File: src/rtl/cache_parameters.sv
// Shared cache/memory types: block geometry, memory port request/response, arbiter states.
// Latency: n/a (types and constants only).
// Backpressure: n/a.
package cache_parameters;

  localparam int ADDR_WIDTH = 32;
  localparam int WORD_WIDTH = 32;
  localparam int BLOCK_SIZE = 4;

  // One cache block, word 0 in the least significant position.
  typedef logic [BLOCK_SIZE-1:0][WORD_WIDTH-1:0] block_t;

  // Cache -> main memory request side.
  typedef struct packed {
    logic                  cs;
    logic                  rw;
    logic [ADDR_WIDTH-1:0] addr;
    block_t                data;
  } memory_request_t;

  // Main memory -> cache response side.
  typedef struct packed {
    logic   ack;
    block_t data;
  } memory_response_t;

  // Memory port arbiter states.
  typedef enum logic [1:0] {
    IDLE    = 2'd0,
    BUSY    = 2'd1,
    RELEASE = 2'd2
  } arb_state_t;

endpackage

File: src/rtl/rr_picker.sv
// Round-robin picker: first asserted req scanning last_idx+1, last_idx+2, ... modulo NUM_REQ.
// Latency: purely combinational.
// Backpressure: none; vld is low when no request is asserted.
module rr_picker #(
  parameter int NUM_REQ = 2
) (
  input  logic [NUM_REQ-1:0]         req,
  input  logic [$clog2(NUM_REQ)-1:0] last_idx,
  output logic                       vld,
  output logic [$clog2(NUM_REQ)-1:0] idx
);

  localparam int          IDX_W = $clog2(NUM_REQ);
  localparam int unsigned NUM_U = NUM_REQ;

  // (base + off) mod NUM_REQ; off never exceeds NUM_REQ so one wrap is enough,
  // and no power-of-two request count is assumed.
  function automatic logic [IDX_W-1:0] wrap_add(input logic [IDX_W-1:0] base,
                                                input int unsigned     off);
    int unsigned sum;
    sum = 32'(base) + off;
    if (sum >= NUM_U) sum = sum - NUM_U;
    return IDX_W'(sum);
  endfunction

  // Scan from the farthest candidate back to the nearest so the nearest asserted one wins.
  always_comb begin
    vld = 1'b0;
    idx = '0;
    for (int unsigned i = NUM_U; i >= 1; i--) begin
      if (req[wrap_add(last_idx, i)]) begin
        vld = 1'b1;
        idx = wrap_add(last_idx, i);
      end
    end
  end

endmodule

File: src/rtl/mem_port_arbiter.sv
// Round-robin arbiter sharing one cache-to-memory block port among NUM_REQ caches.
// Latency: rq_cs seen in IDLE at t -> mrq_cs at t+1; rs_ack same cycle as mrs_ack; next mrq_cs at ack+3.
// Backpressure: requests are levels held until rs_ack; memory stalls the winner by withholding mrs_ack.
module mem_port_arbiter
  import cache_parameters::*;
#(
  parameter int NUM_REQ        = 2,
  parameter int TIMEOUT_CYCLES = 1024
) (
  input  logic                                 clk,
  input  logic                                 rst,
  input  logic [NUM_REQ-1:0][ADDR_WIDTH-1:0]   rq_addr,
  input  logic [NUM_REQ-1:0]                   rq_cs,
  input  logic [NUM_REQ-1:0]                   rq_rw,
  input  logic [NUM_REQ-1:0][BLOCK_SIZE-1:0][WORD_WIDTH-1:0] rq_data,
  output logic [NUM_REQ-1:0]                   rs_ack,
  output logic [BLOCK_SIZE-1:0][WORD_WIDTH-1:0] rs_data,
  output logic [ADDR_WIDTH-1:0]                mrq_addr,
  output logic                                 mrq_cs,
  output logic                                 mrq_rw,
  output logic [BLOCK_SIZE-1:0][WORD_WIDTH-1:0] mrq_data,
  input  logic                                 mrs_ack,
  input  logic [BLOCK_SIZE-1:0][WORD_WIDTH-1:0] mrs_data,
  output logic [$clog2(NUM_REQ)-1:0]           gnt_id,
  output logic                                 busy,
  output logic                                 err_timeout
);

  localparam int IDX_W = $clog2(NUM_REQ);
  // A zero timeout disables the watchdog; keep the counter at least one bit wide.
  localparam int CNT_W = (TIMEOUT_CYCLES == 0) ? 1 : $clog2(TIMEOUT_CYCLES + 1);
  localparam logic [CNT_W-1:0] CNT_MAX  = CNT_W'(TIMEOUT_CYCLES);
  // Last grant resets to the top index so requester 0 is first in line.
  localparam logic [IDX_W-1:0] LAST_RST = IDX_W'(NUM_REQ - 1);

  arb_state_t       state_q, state_d;
  logic [IDX_W-1:0] last_gnt_q, last_gnt_d;
  memory_request_t  mrq_q, mrq_d;
  memory_response_t mrs;
  logic [CNT_W-1:0] wait_cnt_q, wait_cnt_d;
  logic             err_q, err_d;
  logic             pick_vld;
  logic [IDX_W-1:0] pick_idx;

  assign mrs.ack  = mrs_ack;
  assign mrs.data = mrs_data;

  rr_picker #(
    .NUM_REQ (NUM_REQ)
  ) u_picker (
    .req      (rq_cs),
    .last_idx (last_gnt_q),
    .vld      (pick_vld),
    .idx      (pick_idx)
  );

  // Arbitration FSM: capture the winner in IDLE, hold the request through BUSY,
  // then force one cs-low RELEASE cycle so the acked cache can drop its request.
  always_comb begin
    state_d    = state_q;
    last_gnt_d = last_gnt_q;
    mrq_d      = mrq_q;
    case (state_q)
      IDLE: begin
        if (pick_vld) begin
          state_d    = BUSY;
          last_gnt_d = pick_idx;
          mrq_d.cs   = 1'b1;
          mrq_d.rw   = rq_rw[pick_idx];
          mrq_d.addr = rq_addr[pick_idx];
          mrq_d.data = rq_data[pick_idx];
        end
      end
      BUSY: begin
        if (mrs.ack) begin
          state_d  = RELEASE;
          mrq_d.cs = 1'b0;
        end
      end
      RELEASE: begin
        state_d = IDLE;
      end
      default: begin
        state_d  = IDLE;
        mrq_d.cs = 1'b0;
      end
    endcase
  end

  // Watchdog: count un-acked BUSY cycles from each grant, saturating; the error is sticky.
  always_comb begin
    wait_cnt_d = wait_cnt_q;
    err_d      = err_q;
    if (TIMEOUT_CYCLES != 0) begin
      if (state_q == IDLE && pick_vld) begin
        wait_cnt_d = '0;
      end else if (state_q == BUSY && !mrs.ack && wait_cnt_q != CNT_MAX) begin
        wait_cnt_d = wait_cnt_q + 1'b1;
      end
      if (state_q == BUSY && wait_cnt_d == CNT_MAX) begin
        err_d = 1'b1;
      end
    end
  end

  // Completion pulse goes only to the current grantee, and only while a transaction is open.
  always_comb begin
    rs_ack = '0;
    if (state_q == BUSY && mrs.ack) begin
      rs_ack[last_gnt_q] = 1'b1;
    end
  end

  // State registers; reset abandons any open transaction without an ack.
  always_ff @(posedge clk) begin
    if (rst) begin
      state_q    <= IDLE;
      last_gnt_q <= LAST_RST;
      mrq_q      <= '0;
      wait_cnt_q <= '0;
      err_q      <= 1'b0;
    end else begin
      state_q    <= state_d;
      last_gnt_q <= last_gnt_d;
      mrq_q      <= mrq_d;
      wait_cnt_q <= wait_cnt_d;
      err_q      <= err_d;
    end
  end

  assign rs_data     = mrs.data;
  assign mrq_cs      = mrq_q.cs;
  assign mrq_rw      = mrq_q.rw;
  assign mrq_addr    = mrq_q.addr;
  assign mrq_data    = mrq_q.data;
  assign gnt_id      = last_gnt_q;
  assign busy        = (state_q == BUSY);
  assign err_timeout = err_q;

endmodule

File: config.mk
export PLATFORM = ihp-sg13g2
export DESIGN_NAME = mem_port_arbiter
export DESIGN_NICKNAME = d
export VERILOG_FILES = /design/src/rtl/cache_parameters.sv /design/src/rtl/rr_picker.sv /design/src/rtl/mem_port_arbiter.sv
export SDC_FILE = /design/constraint.sdc
export NUM_CORES = 1
export LEC_CHECK = 0
export BUFFER_PORTS_ARGS = -buffer_cell sg13g2_buf_2
export CORE_AREA = 24 24 230 233
export DETAILED_ROUTE_END_ITERATION = 8
export DIE_AREA = 0 0 254 257
export PLACE_DENSITY = 0.79
export SLEW_MARGIN = 20
export SYNTH_ARGS = -nofsm -noshare
export SYNTH_HDL_FRONTEND = slang
export SYNTH_SLANG_ARGS = --single-unit
File: constraint.sdc
create_clock -name clk -period 2.2 [get_ports clk]
set_input_delay 0.11 -clock clk [delete_from_list [all_inputs] [get_ports clk]]
set_output_delay 0.11 -clock clk [all_outputs]
set_load 0.01 [all_outputs]
Word level (Yosys, flattened, before mapping) --
Cells that the tools add are included.
Storage, ports and cells: register bits 177, bits in latches 0, bits in writable memories 0, memory bits (read-only) 0, bits of input ports 455, output and inout bits 295, logic and storage cells 68, memories kept 0
Operators by class: add/subtract/negate cells 5, multiply operators 0, divide/modulo/power cells 0, magnitude comparators 7, eq/ne operators 6, shifts and indexed selects 0, muxes and demuxes 27, bitwise gates (word level) 1, reduce and logical (&&, ||, !) cells 11
Operators by type and width (count):
- $mux W128 | 2
- $mux W162 | 1
- $mux W32 | 2
- $mux W11 | 2
- $mux W1 | 14
- $add A11 B1 Y11 const B | 1
- $eq A11 B11 Y1 const B | 1
- $ne A11 B11 Y1 const B | 1
- $lt A1 B2 Y1 const B | 4
- $logic_and A1 B1 Y1 | 6
- $mux W2 | 3
- $ne A2 B2 Y1 const B | 2
- $pmux W2 S2 | 1
- $reduce_and A2 Y1 | 2
- $add A1 B2 Y3 const B | 1
- $ge A3 B2 Y1 const B | 1
- $pmux W1 S3 | 1
- $reduce_and A3 Y1 | 1
- $add A1 B1 Y2 const B | 1
- $eq A2 B1 Y1 const B | 1
- $eq A2 B2 Y1 const B | 1
- $ge A2 B2 Y1 const B | 1
- $logic_not A2 Y1 | 1
- $sub A1 B1 Y1 const B | 2
- other kinds (4) | 4

Longest topological paths before layout --
Gate-level depths: netlist (run 1).
depth in word-level cells 11, depth in mapped cells 8, gate-level depth less buffers 6

By module --
Synthesis (run 1) repeated with hierarchy kept, for this count alone.
Second synthesis, totals: cell total of the unflattened synthesis 1281, area total of the unflattened synthesis 17822.9 um^2
Modules (own cells, without submodules):
- mem_port_arbiter | instances 1, cells an instance 1278, area each 17799.3 um^2, sequential area each 8671.0 um^2
- rr_picker | instances 1, cells an instance 3, area each 23.6 um^2, sequential area each 0.0 um^2

Worst setup path after synthesis (run 1) --
OpenSTA, ideal clock, no wires.
kind register to register, start point register wait_cnt_q[2], end point register err_q (netlist: err_timeout), setup time 127 ps, arrival 929 ps, data required time 2073 ps, setup slack 1145 ps, stages on the path, launching flop included 8, path buffers 1, period minus slack after synthesis 1055 ps, cell sequence dfrbpq_1 > and4_1 > nand4_1 > buf_4 > or3_1 > a21oi_2 > o21ai_1 > o21ai_1
Between the ends: cells in the longest elaborated chain, start to end 6, elaborated cells between the ends (all ways) 7, those cells by class add/sub (1); eq/ne (2); mux (2); reduce/logical (2)
RTL lines:
- start: declaration | line mem_port_arbiter.sv:40 | logic [CNT_W-1:0] wait_cnt_q, wait_cnt_d;
- start signal: assignment | line mem_port_arbiter.sv:126 | wait_cnt_q <= wait_cnt_d;
- branches (longest 2 deep; another with $add A11 B1 Y11)
- $mux W11 * | line mem_port_arbiter.sv:97 | end else if (state_q == BUSY && !mrs.ack && wait_cnt_q != CNT_MAX) begin
- $mux W11 * | line mem_port_arbiter.sv:95 | if (state_q == IDLE && pick_vld) begin
- $eq A11 B11 Y1 * | line mem_port_arbiter.sv:100 | if (state_q == BUSY && wait_cnt_d == CNT_MAX) begin
- $logic_and A1 B1 Y1 * | line mem_port_arbiter.sv:100
- end signal: assignment | line mem_port_arbiter.sv:127 | err_q <= err_d;
- end: declaration | line mem_port_arbiter.sv:41 | logic err_q, err_d;
Every way passes the cells marked *. A chain may end at the register's enable or synchronous reset.

Worst setup path after layout (run 1) --
start point register last_gnt_q (netlist: gnt_id), end point register mrq_q, in the netlist mrq_data[43]
Between the ends: cells in the longest elaborated chain, start to end 9, elaborated cells between the ends (all ways) 19, those cells by class add/sub (4); order compare (2); mux (12); reduce/logical (1)
RTL lines:
- start: declaration | line mem_port_arbiter.sv:37 | logic [IDX_W-1:0] last_gnt_q, last_gnt_d;
- start signal: assignment | line mem_port_arbiter.sv:124 | last_gnt_q <= last_gnt_d;
- $add A1 B2 Y3 | line rr_picker.sv:21 | sum = 32'(base) + off;
- $ge A3 B2 Y1 or $sub A1 B1 Y1 (tied branches) | line rr_picker.sv:22 | if (sum >= NUM_U) sum = sum - NUM_U;
- $mux W1 | line rr_picker.sv:22
- $mux W1 (not written as such) (2 in series) | line rr_picker.sv:31 | if (req[wrap_add(last_idx, i)]) begin
- $mux W1 (2 in series) | line rr_picker.sv:31
- $mux W128 (not written as such) (2 in series) | line mem_port_arbiter.sv:71 | mrq_d.data = rq_data[pick_idx];
- end signal: assignment | line mem_port_arbiter.sv:125 | mrq_q <= mrq_d;
- end: declaration | line mem_port_arbiter.sv:38 | memory_request_t mrq_q, mrq_d;
Parallel ways exist; a longest one is shown, timed or not. The select of a mux whose other input is x is not followed.

==> impl_metrics.tcl, run 1 <==
set metrics [dict create \
    hpwl_um 46100 \
    hold_ws_ns 0.0302 \
    cp-start-kind "flop" \
    cts_tree "done" \
    drc 0 \
    synthXorXnorAreaFrac_pct 0.814 \
    p_leak_uw 1.27 \
    drv_cap 0 \
    hold_violations 0 \
    status "finished, violations left" \
    synth_simple_gate_area_share_pct 23.8 \
    ys_ff_latch 177 \
    ys_seq_area_share_pct 48.7 \
    fin_nets 2194 \
    path_class "flop to flop" \
    endpoint_kind "flop" \
    worst_clock_skew_ns 0.00510 \
    antenna_found_initial 0 \
    ys_types 31 \
    grt-ovfl-total 0 \
    grt_pass1_vias 10014 \
    fp-row-count 54 \
    period_needed_ns 1.55 \
    slew_viol_final 0 \
    root_buffer "buf_8" \
    yosys_warnings 1 \
    slowest_delay_ns 0.38 \
    n_tap_cell 0 \
    violations "fanout limit" \
    synth_compound_area_share_pct 0.468 \
    clkLatencyLatePin_ns 0.37 \
    synth_top_area_share_pct 48.7 \
    peakVddDrop_mv 4.59 \
    final_area_sq_um 24400 \
    placed_area_sq_um 22800 \
    worstPathArrival_ns 1.80 \
    die_area_sq_um 65300 \
    wl_per_cell_um 30.9 \
    area_delta_synth_final_pct 37.0 \
    vias 9235 \
    fin_cells 1752 \
    worstPathRequired_ns 2.45 \
    die_w_um 254 \
    h-tree-depth 5 \
    crit_slowest_cell "dlygate4sd3_1" \
    fin_tns_setup_ns 0 \
    fillCellCount 2238 \
    place_congestion 0.639 \
    path_buf_inv 3 \
    multi_input_area_sq_um 7410 \
    core_sq_um 42000 \
    worstHoldPathType "primary input to flop" \
    timing.fmax_ghz 0.645 \
    worst_pin_slew_ns 0.500 \
    ios 750 \
    drt.antenna.violating_nets 0 \
    p_total_uw 9610 \
    gr-usage-all-layers_pct 10.5 \
    syn_area_sq_um 17800 \
    drt_iter0_drc 487 \
    regArea_sq_um 8670 \
    synth_comb_area_leader "simple AND/OR/NAND/NOR gates" \
    synthCells 1101 \
    clk_pin_slew_ns 0.03 \
    crit_fanout 8 \
    synth_area_per_cell_sq_um 16.2 \
    grt_max_degree 17 \
    powerDensity_nw_per_um2 394 \
    postCtsSetupBuffers 0 \
    cts_made_buffers 49 \
    rsz0062_at_grt "no" \
    clock-sinks 177 \
    drive_gt1_share_pct 31.8 \
    synth_ff_type "dfrbpq_1" \
    synth_area_leaders "dfrbpq_1, mux2_1, nor2_1" \
    antenna_cells 0 \
    routed_wirelength_um 54100 \
    portBuffers 493 \
    drtPass1Iterations 4 \
    path_delay_family "buffers and inverters" \
    synthMuxAreaShare_pct 16.5 \
    start_util_pct 42.4 \
    die_h_um 257 \
    setup_viol 0 \
    layout_common_cells "buf_2, nor2_1, dfrbpq_1, tiehi, nor3_1" \
    drv_fanout 1 \
    clockBufferDepth 3 \
    slew-limit-headroom_pct 80.1 \
    worstPathCellList "a21oi_1, buf_2, buf_1, mux2_1, dlygate4sd3_1, nor2_1, nor3_1" \
    yosys.area.top_type "dfrbpq_1" \
    dp_cells 1684 \
    via_per_inst 5.27 \
    grt_pass1_wl_um 77000 \
    mostFrequentLayoutCell "buf_2" \
    fin_crit_sh_pct 70.4 \
]
## cell type report
class	instances	share of cell area, %
Timing Repair Buffer	616	22.3
Clock buffer	49	6.16
Inverter	5	0.111
Sequential cell	177	35.5
Clock inverter	15	0.334
Tie cell	177	5.26
Multi-Input combinational cell	713	30.4
## metal layers
| layer | vias to the layer above | global-route usage, % | routed length, um | part of all wire [%] |
|---|---|---|---|---|
| Metal5 | - | 0.0685 | 87 | 0.16 |
| Metal2 | 4305 | 25.6 | 29000 | 54 |
| Metal4 | 6 | 0.255 | 1050 | 1.9 |
| Metal1 | 4754 | - | - | - |
| Metal3 | 170 | 17.1 | 24000 | 44 |
## tightest hold or removal path, cell delays in order
cell and delay [ns]:
buf_2 0.06, mux2_1 0.11, nor2_1 0.05, nor3_1 0.03
## final timing paths
path | from | endpoint | slack [ns] | depth (start not counted)
setup / recovery | gnt_id | mrq_data[43] | 0.65 | 7
hold reg to reg | err_timeout | err_timeout | 0.29 | 2
setup reg to reg | gnt_id | mrq_data[43] | 0.65 | 7
hold / removal | rq_addr[48] | mrq_addr[16] | 0.03 | 4
## where the power goes
part | total (uW) | internal (uW) | switching (uW)
clock | 3260 | 2180 | 1080
sequential | 4880 | 4760 | 118
combinational | 1480 | 714 | 763
## cell families after synthesis
family	count (synthesis)
compound gates	8
xor+xnor	10
buf+inv	210
flops	177
mux	162
other cells	1
simple gates	533
## cells in the mapped netlist (all sizes together) (2+ instances only)
cell	n
buf	205
nor2b	5
nor3	164
inv	5
o21ai	5
nand4	2
nand2b	3
dfrbpq	177
or3	2
mux2	162
nor2	341
xor2	5
xnor2	5
nand2	5
nand3	4
or2	3
a21oi	2
## registers in the layout, summed over array words and instances, names as in the netlist
signal and cells:
mrq_data 128, gnt_id 1, mrq_cs 1, mrq_addr 32, mrq_rw 1, wait_cnt_q 11
err_timeout 1, state_q 2
## repair_timing
action | CTS | global route
resized for setup | 0 | 0
hold endpoints to repair | 3 | 1
hold buffers | 3 | 1
## stage by stage
stage               setup WS, ns  util (%)
floorplan                   1.14         -
global placement           0.760      54.2
detailed placement         0.738      54.2
CTS                        0.633      58.0
global route               0.539      58.1
finish                     0.650      58.1
No activity file was read; power rests on OpenSTA's default activity.
==> run 2, diff against run 1 <==
Settings changed: CORE_AREA 24 24 230 233 to unset, CORE_MARGIN set to 24, CORE_UTILIZATION set to 40, DIE_AREA 0 0 254 257 to unset.
Clock period 2.2 ns to 1.4 ns, I/O delays scaled along.
==> run 2 against run 1 <==
Net effect: the flow still finishes with violations (fanout limit); cell area up 18%; maximum frequency up 20%; global-route usage increased by 2.6 points; sequential power is 58% higher; clock-buffer cell count unchanged; largest power group unchanged; highest routed layer unchanged.
==> impl_metrics.tcl, run 2 (synthesis results as in run 1) <==
set metrics [dict create \
    status "finished, violations left" \
    violations "fanout limit" \
    whs_path_depth 3 \
    drv_fanout 1 \
    clock-sinks 177 \
    worstHoldPathType "primary input to flop" \
    r2r_end "mrq_addr[3]" \
    p_total_uw 15900 \
    worstPathRequired_ns 1.65 \
    fin_crit_sh_pct 92.1 \
    r2r_slack_ns 0.11 \
    worst_hold_path.endpoint "mrq_addr[17]" \
    drt_iter0_drc 1129 \
    placed_area_sq_um 23200 \
    pwr-share-comb_pct 19.0 \
    routed_wirelength_um 70500 \
    timing.fmax_ghz 0.775 \
    r2r_cells 8 \
    drtPass1Iterations 5 \
    core_sq_um 43800 \
    wl_per_cell_um 35.0 \
    cts_tree "done" \
    grt_pass1_wl_um 96300 \
    fin_ws_ns 0.110 \
    slew-limit-headroom_pct 87.4 \
    rsz0062_at_grt "no" \
    mostFrequentLayoutCell "buf_2" \
    path_class "flop to flop" \
    hold_violations 0 \
    die_area_sq_um 67100 \
    powerDensity_nw_per_um2 551 \
    n_tap_cell 0 \
    pwr-share-clk_pct 32.5 \
    via_per_inst 5.83 \
    clkLatencyLatePin_ns 0.37 \
    drt.antenna.violating_nets 0 \
    cts_made_buffers 49 \
    setup_viol 0 \
    fin_nets 2452 \
    endpoint_kind "flop" \
    p_int_uw 12500 \
    vias 11718 \
    crit_fanout 8 \
    final_area_sq_um 28800 \
    pwr-share-seq_pct 48.5 \
    die_h_um 259 \
    cp-start-kind "flop" \
    fp-row-count 55 \
    die_w_um 259 \
    area_delta_synth_final_pct 61.5 \
    h-tree-depth 5 \
    drv_cap 0 \
    p_leak_uw 1.24 \
    ios 750 \
    drive_gt1_share_pct 30.3 \
    worstPathArrival_ns 1.54 \
    peakVddDrop_mv 7.86 \
    p_sw_share_pct 21.3 \
    r2r-start "gnt_id" \
    drc 0 \
    period_needed_ns 1.29 \
    worst_pin_slew_ns 0.316 \
    slew_viol_final 0 \
    worst_clock_skew_ns 0.00624 \
    layout_common_cells "buf_2, nor2_1, dlygate4sd3_1" \
    min_from "rst" \
    gr-usage-all-layers_pct 13.1 \
    place_congestion 0.620 \
    switchingPower_uw 3370 \
    fin_cells 2011 \
    portBuffers 493 \
    cp-startpoint "gnt_id" \
    grt-ovfl-total 0 \
    hpwl_um 46500 \
    dp_cells 1702 \
    start_util_pct 40.7 \
    grt_pass1_vias 11622 \
    postCtsSetupBuffers 0 \
    antenna_found_initial 1 \
    largest_reg_flops 128 \
    grt_max_degree 17 \
    clockBufferDepth 3 \
    dp_slack_ns -0.0315 \
    clk_pin_slew_ns 0.03 \
    root_buffer "buf_8" \
]
-- run 2: how the worst max path moves through the flow --
stage                     to  slack, ns  depth (start not counted)
5_1_grt          mrq_addr[3]      0.004                          8
4_1_cts        mrq_data[104]       0.03                          7
2_1_floorplan    err_timeout       0.34                          7
6_report         mrq_addr[3]       0.11                          8
3_5_place_dp     mrq_addr[3]      -0.03                          8
3_3_place_gp   mrq_data[101]       0.09                          7
-- run 2: metrics by stage --
step | setup TNS [ns] | hold WS [ns] | utilization, %
2_1_floorplan | 0 | 0.164 | -
3_3_place_gp | 0 | 0.140 | 52.9
3_5_place_dp | -0.0577 | 0.140 | 52.9
4_1_cts | 0 | 0.000243 | 65.5
5_1_grt | 0 | 0.00286 | 65.7
6_report | 0 | 0.00883 | 65.7
-- run 2: layer usage --
metal   part of all wire [%]  global-route usage [%]  routed length (um)  vias up
Metal5                  0.27                  0.0521                 188        -
Metal4                   8.7                    1.65                6160       14
Metal3                    39                    18.6               27600      756
Metal2                    52                    33.9               36500     5667
Metal1                     -                       -                   -     5281
-- run 2: what timing repair did --
item	4_1_cts	5_1_grt
gates resized for setup	1	8
cloned	0	0
endpoints found under the setup margin	8	34
pin swaps	0	0
endpoints found under the hold margin	128	2
hold buffers	241	3
-- run 2: power groups by stage --
stage / Clock [uW] / Sequential, uW / Combinational [uW]
after floorplan: 0 / 7790 / 1260
after global placement: 0 / 7700 / 2380
after detailed placement: 0 / 7720 / 2420
after CTS: 5180 / 7660 / 2840
after global routing: 5460 / 7720 / 3230
final: 5160 / 7690 / 3020
-- run 2: worst max-delay path: stages (launching register included) --
cell	delay, ns
dfrbpq_1	0.21
a21oi_2	0.11
buf_4	0.14
buf_8	0.09
buf_2	0.09
buf_2	0.15
mux2_1	0.20
nor2_1	0.12
nor3_1	0.06
-- run 2: cell type report --
| type | count | area, sq um |
|---|---|---|
| clock buffers | 49 | 1500 |
| flip-flops and latches | 177 | 8670 |
| diodes | 1 | 5.44 |
| clock inverters | 15 | 81.6 |
| fillers | 1925 | 15000 |
| inverters | 5 | 27.2 |
| multi-input cells | 713 | 7440 |
| tie cells | 177 | 1280 |
| repair buffers | 874 | 9780 |
